### config.mk
export PLATFORM = asap7
export DESIGN_NAME = instr_encoder_loader
export DESIGN_NICKNAME = d
export VERILOG_FILES = /design/src/rtl/instr_encoder_loader_pkg.sv /design/src/rtl/instr_encoder_loader_packer.sv /design/src/rtl/instr_encoder_loader.sv
export SDC_FILE = /design/constraint.sdc
export NUM_CORES = 1
export LEC_CHECK = 0
export BUFFER_PORTS_ARGS = -buffer_cell BUFx3_ASAP7_75t_R
export CAP_MARGIN = 10
export CORE_MARGIN = 1.5
export CORE_UTILIZATION = 50
export CORNER = WC
export CTS_CLUSTER_SIZE = 10
export DETAILED_ROUTE_END_ITERATION = 8
export PLACE_DENSITY_LB_ADDON = 0.15
export SLEW_MARGIN = 20
export SYNTH_ARGS = -nofsm -noshare
export SYNTH_HDL_FRONTEND = slang
export SYNTH_HIERARCHICAL = 1
export SYNTH_MINIMUM_KEEP_SIZE = 0
export SYNTH_SLANG_ARGS = --single-unit
### constraint.sdc
# times in ps, capacitances in fF
create_clock -name clk -period 428 [get_ports clk]
set_input_delay 85.6 -clock clk [delete_from_list [all_inputs] [get_ports clk]]
set_output_delay 85.6 -clock clk [all_outputs]
set_load 1 [all_outputs]
### src/rtl/instr_encoder_loader_pkg.sv
// Shared definitions for the instruction encoder/loader: mnemonic codes,
// MIPS opcode/func constants, loader FSM encodings and word-packing helpers.
package instr_encoder_loader_pkg;

    // Mnemonic codes presented by the host; 20..31 are illegal.
    localparam logic [4:0] MN_AND  = 5'd0;
    localparam logic [4:0] MN_SUB  = 5'd1;
    localparam logic [4:0] MN_ADD  = 5'd2;
    localparam logic [4:0] MN_OR   = 5'd3;
    localparam logic [4:0] MN_SLT  = 5'd4;
    localparam logic [4:0] MN_MULT = 5'd5;
    localparam logic [4:0] MN_JR   = 5'd6;
    localparam logic [4:0] MN_SLL  = 5'd7;
    localparam logic [4:0] MN_SRL  = 5'd8;
    localparam logic [4:0] MN_LW   = 5'd9;
    localparam logic [4:0] MN_SW   = 5'd10;
    localparam logic [4:0] MN_BEQ  = 5'd11;
    localparam logic [4:0] MN_BNE  = 5'd12;
    localparam logic [4:0] MN_J    = 5'd13;
    localparam logic [4:0] MN_JAL  = 5'd14;
    localparam logic [4:0] MN_ADDI = 5'd15;
    localparam logic [4:0] MN_ANDI = 5'd16;
    localparam logic [4:0] MN_ORI  = 5'd17;
    localparam logic [4:0] MN_SLTI = 5'd18;
    localparam logic [4:0] MN_LI   = 5'd19;

    // Primary opcodes, identical to what the control unit decodes.
    localparam logic [5:0] OP_RTYPE = 6'b000000;
    localparam logic [5:0] OP_LW    = 6'b100011;
    localparam logic [5:0] OP_SW    = 6'b101011;
    localparam logic [5:0] OP_BEQ   = 6'b000100;
    localparam logic [5:0] OP_BNE   = 6'b000101;
    localparam logic [5:0] OP_ADDI  = 6'b001000;
    localparam logic [5:0] OP_ANDI  = 6'b001100;
    localparam logic [5:0] OP_ORI   = 6'b001101;
    localparam logic [5:0] OP_SLTI  = 6'b001010;
    localparam logic [5:0] OP_LI    = 6'b001111;
    localparam logic [5:0] OP_J     = 6'b000010;
    localparam logic [5:0] OP_JAL   = 6'b000011;

    // R-type function codes.
    localparam logic [5:0] FN_AND  = 6'b100100;
    localparam logic [5:0] FN_SUB  = 6'b100010;
    localparam logic [5:0] FN_ADD  = 6'b100000;
    localparam logic [5:0] FN_OR   = 6'b100101;
    localparam logic [5:0] FN_SLT  = 6'b101010;
    localparam logic [5:0] FN_MULT = 6'b011000;
    localparam logic [5:0] FN_JR   = 6'b001000;
    localparam logic [5:0] FN_SLL  = 6'b000000;
    localparam logic [5:0] FN_SRL  = 6'b000010;

    // Loader FSM encodings.
    localparam logic [1:0] S_IDLE  = 2'd0;
    localparam logic [1:0] S_ENC   = 2'd1;
    localparam logic [1:0] S_WRITE = 2'd2;
    localparam logic [1:0] S_FULL  = 2'd3;

    // One symbolic instruction as captured from the host port.
    typedef struct packed {
        logic [4:0]  mnem;
        logic [4:0]  rs;
        logic [4:0]  rt;
        logic [4:0]  rd;
        logic [4:0]  shamt;
        logic [15:0] imm;
        logic [25:0] target;
    } instr_fields_t;

    function automatic logic [31:0] pack_r(logic [4:0] rs, logic [4:0] rt, logic [4:0] rd,
                                           logic [4:0] shamt, logic [5:0] func);
        return {OP_RTYPE, rs, rt, rd, shamt, func};
    endfunction

    function automatic logic [31:0] pack_i(logic [5:0] op, logic [4:0] rs, logic [4:0] rt,
                                           logic [15:0] imm);
        return {op, rs, rt, imm};
    endfunction

    function automatic logic [31:0] pack_j(logic [5:0] op, logic [25:0] target);
        return {op, target};
    endfunction

endpackage

### src/rtl/instr_encoder_loader_packer.sv
// Combinational packer: mnemonic plus raw fields -> 32-bit MIPS word and a
// legal flag. Fields the format does not use are forced to zero.
module instr_word_packer
    import instr_encoder_loader_pkg::*;
(
    input  logic [4:0]  mnem,
    input  logic [4:0]  rs,
    input  logic [4:0]  rt,
    input  logic [4:0]  rd,
    input  logic [4:0]  shamt,
    input  logic [15:0] imm,
    input  logic [25:0] target,
    output logic [31:0] word,
    output logic        legal
);

    // Select the instruction format and its constant fields per mnemonic.
    always_comb begin
        // NOTE: defaults first so every path assigns both outputs and no latch is inferred.
        word  = 32'h0;
        legal = 1'b1;
        case (mnem)
            MN_AND:  word = pack_r(rs, rt, rd, 5'd0, FN_AND);
            MN_SUB:  word = pack_r(rs, rt, rd, 5'd0, FN_SUB);
            MN_ADD:  word = pack_r(rs, rt, rd, 5'd0, FN_ADD);
            MN_OR:   word = pack_r(rs, rt, rd, 5'd0, FN_OR);
            MN_SLT:  word = pack_r(rs, rt, rd, 5'd0, FN_SLT);
            MN_MULT: word = pack_r(rs, rt, 5'd0, 5'd0, FN_MULT);
            MN_JR:   word = pack_r(rs, 5'd0, 5'd0, 5'd0, FN_JR);
            MN_SLL:  word = pack_r(5'd0, rt, rd, shamt, FN_SLL);
            MN_SRL:  word = pack_r(5'd0, rt, rd, shamt, FN_SRL);
            MN_LW:   word = pack_i(OP_LW, rs, rt, imm);
            MN_SW:   word = pack_i(OP_SW, rs, rt, imm);
            MN_BEQ:  word = pack_i(OP_BEQ, rs, rt, imm);
            MN_BNE:  word = pack_i(OP_BNE, rs, rt, imm);
            MN_ADDI: word = pack_i(OP_ADDI, rs, rt, imm);
            MN_ANDI: word = pack_i(OP_ANDI, rs, rt, imm);
            MN_ORI:  word = pack_i(OP_ORI, rs, rt, imm);
            MN_SLTI: word = pack_i(OP_SLTI, rs, rt, imm);
            MN_LI:   word = pack_i(OP_LI, 5'd0, rt, imm);
            MN_J:    word = pack_j(OP_J, target);
            MN_JAL:  word = pack_j(OP_JAL, target);
            default: legal = 1'b0;
        endcase
    end

endmodule

### src/rtl/instr_encoder_loader.sv
// Instruction encoder/loader: accepts symbolic instructions from a host port,
// encodes them and writes them to sequential instruction-memory words.
module instr_encoder_loader
    import instr_encoder_loader_pkg::*;
#(
    parameter int unsigned DEPTH     = 256,
    parameter logic [31:0] BASE_ADDR = 32'h0
) (
    input  logic                         clk,
    input  logic                         rst_n,
    input  logic                         inValid,
    output logic                         inReady,
    input  logic [4:0]                   mnem,
    input  logic [4:0]                   rs,
    input  logic [4:0]                   rt,
    input  logic [4:0]                   rd,
    input  logic [4:0]                   shamt,
    input  logic [15:0]                  imm,
    input  logic [25:0]                  target,
    input  logic                         clear,
    output logic                         memWe,
    output logic [31:0]                  memAddr,
    output logic [31:0]                  memData,
    output logic [$clog2(DEPTH+1)-1:0]   wordCount,
    output logic                         errPulse,
    output logic                         full
);

    localparam int unsigned CW = $clog2(DEPTH + 1);
    localparam logic [CW-1:0] LAST_COUNT = CW'(DEPTH - 1);

    logic [1:0]    state;
    logic [31:0]   pointer;
    instr_fields_t fields;
    logic [31:0]   enc_word;
    logic          enc_legal;

    instr_word_packer u_packer (
        .mnem   (fields.mnem),
        .rs     (fields.rs),
        .rt     (fields.rt),
        .rd     (fields.rd),
        .shamt  (fields.shamt),
        .imm    (fields.imm),
        .target (fields.target),
        .word   (enc_word),
        .legal  (enc_legal)
    );

    // Handshake and status decode; rst_n gating keeps inReady low during reset.
    assign inReady = rst_n && (state == S_IDLE) && !clear;
    assign memWe   = (state == S_WRITE);
    assign full    = (state == S_FULL);

    // Loader FSM with capture, write-address/data and counter registers.
    always_ff @(posedge clk or negedge rst_n) begin
        if (!rst_n) begin
            state     <= S_IDLE;
            pointer   <= BASE_ADDR;
            memAddr   <= BASE_ADDR;
            memData   <= 32'h0;
            wordCount <= '0;
            errPulse  <= 1'b0;
            fields    <= '0;
        end else begin
            // NOTE: non-blocking throughout so every register sees pre-edge values.
            errPulse <= 1'b0;
            case (state)
                S_IDLE: begin
                    if (clear) begin
                        pointer   <= BASE_ADDR;
                        wordCount <= '0;
                    end else if (inValid) begin
                        fields <= '{mnem: mnem, rs: rs, rt: rt, rd: rd, shamt: shamt,
                                    imm: imm, target: target};
                        state  <= S_ENC;
                    end
                end
                S_ENC: begin
                    if (enc_legal) begin
                        memAddr <= pointer;
                        memData <= enc_word;
                        state   <= S_WRITE;
                    end else begin
                        errPulse <= 1'b1;
                        state    <= S_IDLE;
                    end
                end
                S_WRITE: begin
                    pointer   <= pointer + 32'd4;
                    wordCount <= wordCount + CW'(1);
                    state     <= (wordCount == LAST_COUNT) ? S_FULL : S_IDLE;
                end
                S_FULL: begin
                    if (clear) begin
                        pointer   <= BASE_ADDR;
                        wordCount <= '0;
                        state     <= S_IDLE;
                    end
                end
                default: state <= S_IDLE;
            endcase
        end
    end

endmodule

==> summary.json, run 1 <==
{
  "status": {
    "run_status": "finished, violations left",
    "failed_checks": "setup timing"
  },
  "drt": {
    "antenna_violating_nets_post_route": 0,
    "dr.pass1.iters": 4,
    "routed_wirelength_um": 2790,
    "route.detailed.drc": 0,
    "detailedRoute.firstIterationViolations": 188,
    "routed_wire_length_per_instance_um": 1.93,
    "route.vias.total": 9501,
    "detail_route.vias_per_cell": 6.56
  },
  "logic_synthesis": {
    "synthesis.area_um2": 129,
    "synthesis.instances": 929,
    "ys_types": 42,
    "synth_top_flop_cell": "DFFASRHQNx1_ASAP7_75t_R",
    "ys.warnings.count": 33,
    "synth.yosys.seq_area_share": 0.502,
    "total_of_flip_flops_plus_latches_after_synthesis": 171,
    "post_syn_area_per_cell_um2": 0.139,
    "synthArstFlopShare": 1.00
  },
  "die": {
    "coreArea_um2": 255,
    "die_area_um2": 364,
    "number_of_placement_rows": 59,
    "floorplan.die.width_um": 19.1,
    "die_h_um": 19.1,
    "num_io_pins": 148,
    "start_util": 0.506
  },
  "sta": {
    "worst_hold_slack_ps": 5.98,
    "maxClockFrequency_ghz": 2.20,
    "setup_violations": 18,
    "final.period_utilization": 1.06,
    "drv_slew": 0,
    "setup-tns-final_ps": -194,
    "timing_worst_slew_pin_value_ps": 200,
    "final_critical_path_setup_slack_ps": -26.1,
    "hold_viol_final": 0,
    "final_period_minus_worst_setup_slack_ps": 454,
    "rsz0062_at_grt": "true",
    "worst_clock_skew_ps": 10.3,
    "max_slew_headroom_at_the_worst_pin": 0.374
  },
  "power": {
    "comb_power_share": 0.411,
    "power.share.clock": 0.232,
    "p_per_area_mw_per_mm2": 8340,
    "power.switching_uw": 456,
    "internal_power_uw": 918,
    "ir_drop_worst_case_vdd_v": 0.00333,
    "switching_share": 0.331,
    "cellLeakagePower_nw": 1810,
    "seq_power_share": 0.357
  },
  "placement": {
    "pre_cts_slack_ps": -32.4,
    "place_hpwl_um": 2060,
    "total_of_buffers_placed_on_input_and_output_ports": 145,
    "gp_congestion": 0.547
  },
  "min_path": {
    "holdCritPathClass": "in -> reg"
  },
  "critical_path": {
    "worst_setup_path_end_kind": "flip-flop",
    "worstSetupStartpointType": "flip-flop",
    "timing.critical_path.required_ps": 522,
    "worstPathMaxFanout": 5,
    "worst_path_slowest_cell": "DFFASRHQNx1_ASAP7_75t_R",
    "worst_path_cell_chain": "OR5x1, OR4x2, BUFx6f, OR4x1, OAI21x1, OA21x2",
    "critical-path-top-delay-family": "simple AND/OR/NAND/NOR gates",
    "arrival_time_of_the_worst_setup_path_ps": 548,
    "timing_worst_setup_path_type": "reg -> reg",
    "cp.buffers_inverters": 1,
    "timing.critical_path.slowest_cell_delay_ps": 100
  },
  "clock_tree": {
    "cts_htree_levels": 4,
    "path_clk_slew_ps": 32,
    "cts.root.buffer_cell": "BUFx4_ASAP7_75t_R",
    "tritoncts.num_buffers": 17,
    "cts.sinks": 171,
    "clock_tree_from_tritoncts": "built",
    "clock_path_buffers": 2,
    "clock_latency_ps": 129
  },
  "grt": {
    "grt_pass1_vias": 8742,
    "grt_pass1_wl_um": 4330,
    "grt_max_degree": 68,
    "global_route.usage.total": 0.0912,
    "grt_overflow": 0
  },
  "cells_and_area": {
    "ff_latch_area_um2": 64.8,
    "fill_cells": 1398,
    "final_nets": 1388,
    "diodes": 0,
    "core_util_final": 0.646,
    "post_route_cells_drive_above_1_share": 0.399,
    "area_delta_synth_final_pct": 27.6,
    "multi_input_area_um2": 52.0
  },
  "job": {
    "maxCapViolations": 0
  }
}
## path summary, 6_finish.rpt
path | from | end | slack (ps) | cells after the start
setup reg to reg | pointer[11]$_DFFE_PN0P_ | pointer[27]$_DFFE_PN0P_ | -26 | 6
setup / recovery | pointer[11]$_DFFE_PN0P_ | pointer[27]$_DFFE_PN0P_ | -26 | 6
max in group asynchronous | rst_n | pointer[9]$_DFFE_PN0P_ | 312 | 3
hold / removal | rt[2] | fields[54]$_DFFE_PN0P_ | 6 | 3
hold reg to reg | fields[60]$_DFFE_PN0P_ | fields[60]$_DFFE_PN0P_ | 101 | 2
min in group asynchronous | rst_n | memAddr[20]$_DFFE_PN0P_ | 44 | 3
## layout make-up
| class | instances | share of cell area |
|---|---|---|
| clock buffer | 19 | 0.0227 |
| clock inverter | 13 | 0.0156 |
| inverter | 160 | 0.0439 |
| multi-input combinational | 527 | 0.315 |
| sequential | 171 | 0.393 |
| tap | 118 | 0.0209 |
| tie | 174 | 0.0461 |
| timing repair buffer | 266 | 0.142 |
## placed cells by master, fill, tap and decap left out, types with 4 or more instances in the layout
master                   count
BUFx3_ASAP7_75t_R          172
DFFASRHQNx1_ASAP7_75t_R    171
TIEHIx1_ASAP7_75t_R        171
INVx1_ASAP7_75t_R          148
AO21x1_ASAP7_75t_R         136
AND2x2_ASAP7_75t_R         117
BUFx2_ASAP7_75t_R           74
OA21x2_ASAP7_75t_R          54
NAND2x1_ASAP7_75t_R         45
OAI21x1_ASAP7_75t_R         24
OR4x1_ASAP7_75t_R           19
OR3x1_ASAP7_75t_R           18
BUFx10_ASAP7_75t_R          18
AO32x1_ASAP7_75t_R          15
BUFx6f_ASAP7_75t_R          14
OR2x2_ASAP7_75t_R           11
AOI21x1_ASAP7_75t_R         11
NOR2x1_ASAP7_75t_R           9
INVx2_ASAP7_75t_R            9
AO222x2_ASAP7_75t_R          9
OR5x1_ASAP7_75t_R            7
AND3x1_ASAP7_75t_R           7
AOI22x1_ASAP7_75t_R          6
AO22x2_ASAP7_75t_R           6
INVx6_ASAP7_75t_R            4
## synthesized netlist by cell type, types with 3 or more instances
library cell,number,area (um2)
BUFx3_ASAP7_75t_R,3,0.262
BUFx2_ASAP7_75t_R,57,4.16
OR2x2_ASAP7_75t_R,12,1.05
AOI22x1_ASAP7_75t_R,6,0.875
AO22x2_ASAP7_75t_R,6,0.875
OR5x1_ASAP7_75t_R,7,0.816
DFFASRHQNx1_ASAP7_75t_R,171,64.8
AND4x1_ASAP7_75t_R,3,0.306
OA21x2_ASAP7_75t_R,54,5.51
AO21x1_ASAP7_75t_R,136,11.9
AO222x2_ASAP7_75t_R,9,1.57
AOI21x1_ASAP7_75t_R,11,1.28
INVx1_ASAP7_75t_R,158,6.91
BUFx6f_ASAP7_75t_R,7,1.02
BUFx4f_ASAP7_75t_R,3,0.350
OR4x1_ASAP7_75t_R,19,1.94
AO32x1_ASAP7_75t_R,15,1.75
NAND2x1_ASAP7_75t_R,46,4.02
AND3x1_ASAP7_75t_R,8,0.700
OAI21x1_ASAP7_75t_R,24,2.80
NOR2x1_ASAP7_75t_R,11,0.962
AND2x2_ASAP7_75t_R,117,10.2
OR3x1_ASAP7_75t_R,19,1.66
OA211x2_ASAP7_75t_R,3,0.350
## worst reg2reg max path, stage by stage, from the launching register on
cell and delay [ps]:
DFFASRHQNx1_ASAP7_75t_R 100, OR5x1_ASAP7_75t_R 81, OR4x2_ASAP7_75t_R 85, BUFx6f_ASAP7_75t_R 37, OR4x1_ASAP7_75t_R 64, OAI21x1_ASAP7_75t_R 21
OA21x2_ASAP7_75t_R 36
## metrics by stage
stage / instances / total power [mW] / instance area, um2
2_1_floorplan: 1100 / 0.877 / 137
3_3_place_gp: 1388 / 1.04 / 155
3_5_place_dp: 1388 / 1.05 / 155
4_1_cts: 1434 / 1.37 / 163
5_1_grt: 1448 / 1.43 / 165
6_report: 1448 / 1.38 / 165
## logic make-up (layout without fill, tap and decap cells)
kind of cell,after synthesis,count (layout),share of synthesized area
other,3,174,0.00102
adder cells (fa/ha/maj),2,2,0.00203
XOR/XNOR,2,2,0.00248
flip-flops,171,171,0.502
AO/OA/AOI/OAI,273,274,0.220
buffers and inverters,230,458,0.0996
AND/OR/NAND/NOR,248,249,0.173
## metal layers
layer / vias up / global-route usage / wire, um
M1: 3636 / - / -
M3: 561 / 0.195 / 1460
M2: 5196 / 0.194 / 962
M5: 0 / 0.0274 / 100
M7: - / 0 / 0
M4: 108 / 0.0282 / 273
M6: 0 / 0 / 0
## power groups by stage
stage / Combinational (mW) / Sequential [mW] / Clock [mW]
global route: 0.597 / 0.496 / 0.333
floorplan: 0.380 / 0.497 / 0
CTS: 0.558 / 0.493 / 0.321
global placement: 0.547 / 0.498 / 0
detailed placement: 0.550 / 0.500 / 0
finish: 0.565 / 0.492 / 0.319
## sequential cells by signal, indices dropped and copies added, names as in the netlist
register,cells
memAddr,30
errPulse,1
state,2
fields,67
memData,32
wordCount,9
pointer,30
## what timing repair did
| action | 4_1_cts | 5_1_grt |
|---|---|---|
| endpoints found under the setup margin | 67 | 62 |
| hold endpoints to repair | 27 | 3 |
| hold buffers | 2 | 3 |
| gates resized for setup | 20 | 27 |
| gates cloned | 1 | 2 |
| setup buffers | 11 | 9 |
| pin swaps | 17 | 26 |
Note: power is estimated with default switching activity, not from simulation.
==> inputs of run 2 (changes only) <==
Settings changed: HOLD_SLACK_MARGIN set to 8.0, RECOVER_POWER set to 50.
==> summary.json, run 2 (same netlist as run 1, synthesis figures left out) <==
{
  "grt": {
    "grt_max_degree": {"value": 68, "change": "unchanged"},
    "grt_pass1_vias": {"value": 8907, "change": "+1.9%"},
    "global_route.usage.total": {"value": 0.0926, "change": "+0.00139"},
    "grt_pass1_wl": {"value": 4410, "unit": "um", "change": "+1.8%"},
    "grt_overflow": {"value": 0, "change": "unchanged"}
  },
  "sta": {
    "worst_clock_skew": {"value": 9.89, "unit": "ps", "change": "-0.387 ps"},
    "final.period_utilization": {"value": 1.06, "change": "about the same"},
    "rsz0062_at_grt": "true",
    "max_slew_headroom_at_the_worst_pin": {"value": -0.361, "change": "-0.735"},
    "maxClockFrequency": {"value": 2.20, "unit": "GHz", "change": "about the same"},
    "drv_slew": {"value": 68, "change": "+68"},
    "hold_viol_final": {"value": 0, "change": "unchanged"},
    "final_critical_path_setup_slack": {"value": -26.5, "unit": "ps", "change": "-0.447 ps"},
    "setup_violations": {"value": 19, "change": "+1"},
    "worst_hold_slack": {"value": 14.8, "unit": "ps", "change": "+8.77 ps"},
    "final_period_minus_worst_setup_slack": {"value": 455, "unit": "ps", "change": "+0.447 ps"},
    "timing_worst_slew_pin_value": {"value": 436, "unit": "ps", "change": "+235 ps"}
  },
  "die": {
    "die_h": {"value": 19.1, "unit": "um", "change": "unchanged"},
    "coreArea": {"value": 255, "unit": "um2", "change": "unchanged"},
    "die_area": {"value": 364, "unit": "um2", "change": "unchanged"},
    "number_of_placement_rows": {"value": 59, "change": "unchanged"},
    "start_util": {"value": 0.506, "change": "unchanged"},
    "floorplan.die.width": {"value": 19.1, "unit": "um", "change": "unchanged"},
    "num_io_pins": {"value": 148, "change": "unchanged"}
  },
  "drt": {
    "detailedRoute.firstIterationViolations": {"value": 204, "change": "+8.5%"},
    "routed_wirelength": {"value": 2870, "unit": "um", "change": "+2.8%"},
    "highest_layer": "M5",
    "antenna_violating_nets_post_route": {"value": 0, "change": "unchanged"},
    "route.vias.total": {"value": 9784, "change": "+3.0%"},
    "m3_wl": {"value": 1500, "unit": "um", "change": "+3.2%"},
    "route.detailed.drc": {"value": 0, "change": "unchanged"},
    "detail_route.vias_per_cell": {"value": 6.49, "change": "-1.1%"},
    "m4_layer_wire_length_in_the_routed_design": {"value": 272, "unit": "um", "change": "-0.37%"},
    "routed_wire_length_per_instance": {"value": 1.90, "unit": "um", "change": "-1.3%"},
    "route.layer.m2.wl": {"value": 988, "unit": "um", "change": "+2.7%"},
    "dr.pass1.iters": {"value": 4, "change": "unchanged"}
  },
  "critical_path": {
    "worst_path_slowest_cell": "DFFASRHQNx1_ASAP7_75t_R",
    "timing.critical_path.slowest_cell_delay": {"value": 100, "unit": "ps", "change": "about the same"},
    "worst_path_cell_chain": "OR5x1, OR4x2, BUFx6f, OR4x1, OAI21x1, OA21x2",
    "worstSetupStartpointType": "flip-flop",
    "timing_worst_setup_path_type": "reg -> reg",
    "arrival_time_of_the_worst_setup_path": {"value": 548, "unit": "ps", "change": "about the same"},
    "cp.buffers_inverters": {"value": 1, "change": "unchanged"},
    "worstPathMaxFanout": {"value": 5, "change": "unchanged"},
    "timing.critical_path.required": {"value": 522, "unit": "ps", "change": "about the same"},
    "worst_setup_path_end_kind": "flip-flop",
    "critical-path-top-delay-family": "simple AND/OR/NAND/NOR gates"
  },
  "status": {
    "run_status": "finished, violations left",
    "failed_checks": "slew limit, setup timing"
  },
  "power": {
    "ir_drop_worst_case_vdd": {"value": 0.00333, "unit": "V", "change": "about the same"},
    "p_total": {"value": 1.38, "unit": "mW", "change": "+0.53%"},
    "cellLeakagePower": {"value": 1860, "unit": "nW", "change": "+2.9%"},
    "p_per_area": {"value": 8180, "unit": "mW/mm2", "change": "-2.0%"}
  },
  "clock_tree": {
    "clock_path_buffers": {"value": 2, "change": "unchanged"},
    "path_clk_slew": {"value": 26, "unit": "ps", "change": "-7 ps"},
    "cts.sinks": {"value": 171, "change": "unchanged"},
    "cts.root.buffer_cell": "BUFx4_ASAP7_75t_R",
    "cts_htree_levels": {"value": 4, "change": "unchanged"},
    "tritoncts.num_buffers": {"value": 17, "change": "unchanged"},
    "clock_latency": {"value": 129, "unit": "ps", "change": "about the same"},
    "clock_tree_from_tritoncts": "built"
  },
  "cells_and_area": {
    "largest-register": "fields",
    "area_delta_synth_final_pct": 30.9,
    "post_route_cells_drive_above_1_share": {"value": 0.425, "change": "+0.0259"},
    "final_nets": {"value": 1448, "change": "+4.3%"},
    "diodes": {"value": 0, "change": "unchanged"},
    "final_cell_area": {"value": 169, "unit": "um2", "change": "+2.5%"},
    "top_regs": "fields (67), memData (32)",
    "fin_cells": {"value": 1508, "change": "+4.1%"},
    "largest_reg_flops": {"value": 67, "change": "unchanged"},
    "layout_common_cells": "171 x DFFASRHQNx1_ASAP7_75t_R, 171 x TIEHIx1_ASAP7_75t_R, 170 x BUFx3_ASAP7_75t_R"
  },
  "min_path": {
    "holdCritPathClass": "in -> reg"
  },
  "placement": {
    "pre_cts_slack": {"value": -32.4, "unit": "ps", "change": "unchanged"},
    "placedInstanceArea": {"value": 155, "unit": "um2", "change": "unchanged"},
    "placed_cells_incl_taps": {"value": 1388, "change": "unchanged"},
    "total_of_buffers_placed_on_input_and_output_ports": {"value": 145, "change": "unchanged"},
    "place_hpwl": {"value": 2060, "unit": "um", "change": "unchanged"},
    "gp_congestion": {"value": 0.547, "change": "unchanged"}
  },
  "job": {
    "maxCapViolations": {"value": 0, "change": "unchanged"}
  }
}
[run 2: cell count changes in the layout (fill, tap and decap cells not counted)]
cell / previous run / this run
BUFx3_ASAP7_75t_R: 172 / 170
BUFx8_ASAP7_75t_R: 2 / 1
BUFx2_ASAP7_75t_R: 74 / 138
BUFx5_ASAP7_75t_R: 1 / 0
[run 2: layout make-up]
type / count / area [um2]
Timing Repair Buffer: 326 / 27.7
Sequential cell: 171 / 64.8
Clock buffer: 19 / 3.75
Clock inverter: 13 / 2.57
Inverter: 160 / 7.25
Multi-Input combinational cell: 527 / 52.0
Tie cell: 174 / 7.61
Tap cell: 118 / 3.44
Fill cell: 1364 / 86.4
[run 2: report_power, final]
group | total [mW] | internal, mW | switching, mW
logic | 0.573 | 0.303 | 0.268
registers | 0.492 | 0.460 | 0.0319
clock network | 0.319 | 0.161 | 0.158
total | 1.38 | 0.923 | 0.458
[run 2: routing by layer]
metal | global-route usage | up-vias
M7 | 0 | -
M6 | 0 | 0
M5 | 0.0268 | 0
M4 | 0.0275 | 113
M3 | 0.199 | 580
M2 | 0.197 | 5336
M1 | - | 3755
[run 2: final timing paths]
check	slack, ps	end	startpoint	depth (start not counted)
worst min-delay path	15	fields[2]$_DFFE_PN0P_	target[2]	3
min in group asynchronous	72	memAddr[7]$_DFFE_PN0P_	rst_n	3
worst max-delay path	-27	pointer[27]$_DFFE_PN0P_	pointer[11]$_DFFE_PN0P_	6
worst max register to register	-27	pointer[27]$_DFFE_PN0P_	pointer[11]$_DFFE_PN0P_	6
max in group asynchronous	191	pointer[9]$_DFFE_PN0P_	rst_n	3
worst min register to register	101	fields[60]$_DFFE_PN0P_	fields[60]$_DFFE_PN0P_	2
[run 2: metrics by stage]
stage / utilization / setup TNS (ps)
floorplan: - / -516
global placement: 0.607 / -342
detailed placement: 0.607 / -580
CTS: 0.647 / -194
global route: 0.662 / -409
finish: 0.662 / -193
[run 2: worst reg2reg max path, stage delays in order (launching register included)]
cell                     delay, ps
DFFASRHQNx1_ASAP7_75t_R        100
OR5x1_ASAP7_75t_R               81
OR4x2_ASAP7_75t_R               85
BUFx6f_ASAP7_75t_R              36
OR4x1_ASAP7_75t_R               64
OAI21x1_ASAP7_75t_R             21
OA21x2_ASAP7_75t_R              36
[run 2: what timing repair did]
action | CTS | global route
gates resized for setup | 20 | 27
setup endpoints to repair | 67 | 62
cloned | 1 | 2
hold buffers | 33 | 32
pin swaps | 17 | 26
hold endpoints to repair | 58 | 32
setup buffers | 11 | 9
==> inputs of run 3 (changes only) <==
Settings changed: ABC_AREA set to 1.
==> summary.json, run 3 <==
{
  "grt": {
    "grt_pass1_vias": {"value": 9620, "change": "+8.0%"},
    "grt_overflow": {"value": 0, "change": "unchanged"},
    "grt_max_degree": {"value": 87, "change": "+28%"},
    "global_route.usage.total": {"value": 0.0957, "change": "+0.00319"},
    "grt_pass1_wl": {"value": 4820, "unit": "um", "change": "+9.3%"}
  },
  "cells_and_area": {
    "largest-register": "fields",
    "final_nets": {"value": 1634, "change": "+13%"},
    "largest_reg_flops": {"value": 67, "change": "unchanged"},
    "top_regs": "fields (67), memData (32)",
    "post_route_cells_drive_above_1_share": {"value": 0.302, "change": "-0.123"},
    "layout_common_cells": "204 x INVx1_ASAP7_75t_R, 196 x BUFx2_ASAP7_75t_R, 171 x DFFASRHQNx1_ASAP7_75t_R, 171 x TIEHIx1_ASAP7_75t_R, 161 x BUFx3_ASAP7_75t_R",
    "fill_cells": {"value": 1422, "change": "+4.3%"},
    "diodes": {"value": 0, "change": "unchanged"},
    "layout.cells.most_common": "INVx1_ASAP7_75t_R",
    "area_delta_synth_final_pct": 33.0
  },
  "critical_path": {
    "timing_worst_setup_path_type": "reg -> reg",
    "worst_setup_path_end_kind": "flip-flop",
    "worst_path_slowest_cell": "DFFASRHQNx1_ASAP7_75t_R",
    "arrival_time_of_the_worst_setup_path": {"value": 545, "unit": "ps", "change": "-3 ps"},
    "r2r_setup_slack": {"value": -23, "unit": "ps", "change": "+4 ps"},
    "worstPathMaxFanout": {"value": 9, "change": "+4"},
    "worst_path_cell_chain": "INVx2, XNOR2x2, INVx4, NAND2x2, INVx4, NAND2x1, NAND2x1, AND3x1, AO21x1",
    "worstSetupStartpointType": "flip-flop",
    "timing.critical_path.slowest_cell_delay": {"value": 101, "unit": "ps", "change": "about the same"},
    "timing.critical_path.required": {"value": 523, "unit": "ps", "change": "about the same"}
  },
  "power": {
    "ir_drop_worst_case_vdd": {"value": 0.00629, "unit": "V", "change": "+89%"},
    "cellLeakagePower": {"value": 1970, "unit": "nW", "change": "+5.8%"},
    "internal_power": {"value": 1.03, "unit": "mW", "change": "+12%"},
    "power.share.clock": {"value": 0.177, "change": "-0.053"},
    "p_per_area": {"value": 9560, "unit": "mW/mm2", "change": "+17%"},
    "seq_power_share": {"value": 0.302, "change": "-0.054"},
    "p_total": {"value": 1.75, "unit": "mW", "change": "+26%"},
    "switching_share": {"value": 0.409, "change": "+0.0782"},
    "comb_power_share": {"value": 0.521, "change": "+0.107"},
    "power.switching": {"value": 715, "unit": "uW", "change": "+56%"}
  },
  "placement": {
    "gp_congestion": {"value": 0.570, "change": "+4.2%"},
    "pre_cts_slack": {"value": -31.2, "unit": "ps", "change": "+1.10 ps"},
    "place_hpwl": {"value": 2190, "unit": "um", "change": "+6.1%"},
    "total_of_buffers_placed_on_input_and_output_ports": {"value": 145, "change": "unchanged"}
  },
  "sta": {
    "rsz0062_at_grt": "true",
    "worst_clock_skew": {"value": 9.79, "unit": "ps", "change": "-0.0994 ps"},
    "hold_viol_final": {"value": 0, "change": "unchanged"},
    "final.period_utilization": {"value": 1.05, "change": "-0.00914"},
    "drv_slew": {"value": 158, "change": "+130%"},
    "timing_worst_slew_pin_value": {"value": 577, "unit": "ps", "change": "+141 ps"},
    "final_period_minus_worst_setup_slack": {"value": 451, "unit": "ps", "change": "-3.91 ps"},
    "maxClockFrequency": {"value": 2.22, "unit": "GHz", "change": "+0.87%"},
    "max_slew_headroom_at_the_worst_pin": {"value": -0.803, "change": "-0.442"},
    "setup_violations": {"value": 28, "change": "+9"},
    "setup-tns-final": {"value": -414, "unit": "ps", "change": "-221 ps"},
    "final_critical_path_setup_slack": {"value": -22.6, "unit": "ps", "change": "+3.91 ps"}
  },
  "die": {
    "die_area": {"value": 383, "unit": "um2", "change": "+5.3%"},
    "coreArea": {"value": 268, "unit": "um2", "change": "+4.8%"},
    "num_io_pins": {"value": 148, "change": "unchanged"},
    "start_util": {"value": 0.513, "change": "+0.00734"},
    "number_of_placement_rows": {"value": 60, "change": "+1.7%"},
    "die_h": {"value": 19.6, "unit": "um", "change": "+2.6%"},
    "floorplan.die.width": {"value": 19.6, "unit": "um", "change": "+2.6%"}
  },
  "clock_tree": {
    "cts.sinks": {"value": 171, "change": "unchanged"},
    "clock_tree_from_tritoncts": "built",
    "cts.root.buffer_cell": "BUFx4_ASAP7_75t_R",
    "path_clk_slew": {"value": 26, "unit": "ps", "change": "about the same"},
    "clock_path_buffers": {"value": 2, "change": "unchanged"},
    "cts_htree_levels": {"value": 4, "change": "unchanged"},
    "clock_latency": {"value": 128, "unit": "ps", "change": "about the same"},
    "tritoncts.num_buffers": {"value": 17, "change": "unchanged"}
  },
  "logic_synthesis": {
    "netlist_top_cells_count": "211 x INVx1_ASAP7_75t_R, 171 x DFFASRHQNx1_ASAP7_75t_R, 154 x NOR2x1_ASAP7_75t_R, 150 x AO21x1_ASAP7_75t_R, 93 x NAND2x1_ASAP7_75t_R",
    "post_synth_main_area_contributors": "DFFASRHQNx1_ASAP7_75t_R 47%, NOR2x1_ASAP7_75t_R 9.8%, AO21x1_ASAP7_75t_R 9.6%",
    "ys.warnings.count": {"value": 33, "change": "unchanged"},
    "synth_compound_gate_area_share": {"value": 0.189, "change": "-0.0302"},
    "synthDominantAreaCellType": "DFFASRHQNx1_ASAP7_75t_R",
    "synthAdderAreaFrac": {"value": 0, "change": "-0.00203"},
    "synthesis.area": {"value": 137, "unit": "um2", "change": "+6.3%"},
    "synth_top_flop_cell": "DFFASRHQNx1_ASAP7_75t_R",
    "synthesis.instances": {"value": 1045, "change": "+12%"},
    "yosys.area_share.simple": {"value": 0.232, "change": "+0.0585"},
    "synth.yosys.seq_area_share": {"value": 0.472, "change": "-0.0297"},
    "synth_comb_area_leader": "simple AND/OR/NAND/NOR gates",
    "synthXorXnorAreaFrac": {"value": 0.00234, "change": "-0.000147"},
    "ys_types": {"value": 35, "change": "-17%"},
    "post_syn_area_per_cell": {"value": 0.131, "unit": "um2", "change": "-5.5%"},
    "synthArstFlopShare": {"value": 1.00, "change": "unchanged"},
    "total_of_flip_flops_plus_latches_after_synthesis": {"value": 171, "change": "unchanged"},
    "yosysTopAreaCellShare": {"value": 0.472, "change": "-0.0297"},
    "synth.most_common_cell": "INVx1_ASAP7_75t_R"
  },
  "drt": {
    "dr.pass1.iters": {"value": 3, "change": "-1"},
    "route.detailed.drc": {"value": 0, "change": "unchanged"},
    "detail_route.vias_per_cell": {"value": 6.25, "change": "-3.7%"},
    "antenna_violating_nets_post_route": {"value": 0, "change": "unchanged"},
    "routed_wirelength": {"value": 3080, "unit": "um", "change": "+7.2%"},
    "routed_wire_length_per_instance": {"value": 1.81, "unit": "um", "change": "-4.6%"},
    "route.vias.total": {"value": 10602, "change": "+8.4%"},
    "detailedRoute.firstIterationViolations": {"value": 272, "change": "+33%"}
  },
  "status": {
    "failed_checks": "slew limit, setup timing",
    "run_status": "finished, violations left"
  },
  "job": {
    "maxCapViolations": {"value": 0, "change": "unchanged"}
  },
  "min_path": {
    "holdCritPathClass": "in -> reg"
  }
}
## run 3: final timing paths
kind | from | to | depth (start not counted)
setup / recovery | fields[62]$_DFFE_PN0P_ | memData[24]$_DFFE_PN0P_ | 9
hold / removal | imm[8] | fields[34]$_DFFE_PN0P_ | 3
max in group asynchronous | rst_n | pointer[23]$_DFFE_PN0P_ | 3
hold reg to reg | pointer[25]$_DFFE_PN0P_ | pointer[25]$_DFFE_PN0P_ | 1
setup reg to reg | fields[62]$_DFFE_PN0P_ | memData[24]$_DFFE_PN0P_ | 9
min in group asynchronous | rst_n | fields[12]$_DFFE_PN0P_ | 3
## run 3: kinds of logic (layout without fill, tap and decap cells)
kind of cell	Yosys count	in the layout
buffers and inverters	271	630
AND/OR/NAND/NOR	340	341
other	3	174
XOR/XNOR	2	2
AO/OA/AOI/OAI	258	258
flip-flops	171	171
## run 3: power groups by stage
stage | Clock (mW) | Sequential, mW | Combinational (mW)
finish | 0.309 | 0.527 | 0.911
global route | 0.322 | 0.533 | 0.958
CTS | 0.312 | 0.527 | 0.887
detailed placement | 0 | 0.534 | 0.827
global placement | 0 | 0.534 | 0.821
floorplan | 0 | 0.524 | 0.629
## run 3: stage by stage
step           instances  hold slack (ps)   util  cell area (um2)
3_5_place_dp        1512             90.7  0.613              164
5_1_grt             1696             7.98  0.682              183
6_report            1696             12.6  0.682              183
4_1_cts             1644             8.07  0.667              178
3_3_place_gp        1512             89.9  0.613              164
2_1_floorplan       1216             57.4      -              145
## run 3: per-layer routing
layer,share of wire,vias to the layer above,track usage,wire length [um]
M2,0.39,5749,0.239,1210
M5,0.030,0,0.0243,92
M1,-,4097,-,-
M7,0,-,0,0
M6,0,0,0,0
M4,0.11,95,0.0293,344
M3,0.47,661,0.180,1430
## run 3: area by class of cell
type,instances,area (um2),area share
Clock buffer,20,3.72,0.0204
Tie cell,174,7.61,0.0417
Timing Repair Buffer,378,31.7,0.174
Inverter,219,10.0,0.0548
Multi-Input combinational cell,601,59.3,0.324
Tap cell,120,3.50,0.0192
Timing Repair inverter,1,0.0875,0.000479
Clock inverter,12,1.94,0.0106
Sequential cell,171,64.8,0.355
## run 3: critical path: cells and delay by family, from the launching register on
kind / cells / cell delay [ps]
DFF: 1 / 101
buffers and inverters: 3 / 95
xor gates and xnor gates: 1 / 74
AOI/OAI and AO/OA: 1 / 24
and+or+nand+nor: 4 / 120
## run 3: repair_timing
action | CTS | global route
endpoints found under the setup margin | 30 | 77
hold buffers | 84 | 38
setup buffers | 13 | 14
gates resized for setup | 27 | 16
cloned | 3 | 0
pin swaps | 9 | 3
endpoints found under the hold margin | 83 | 38
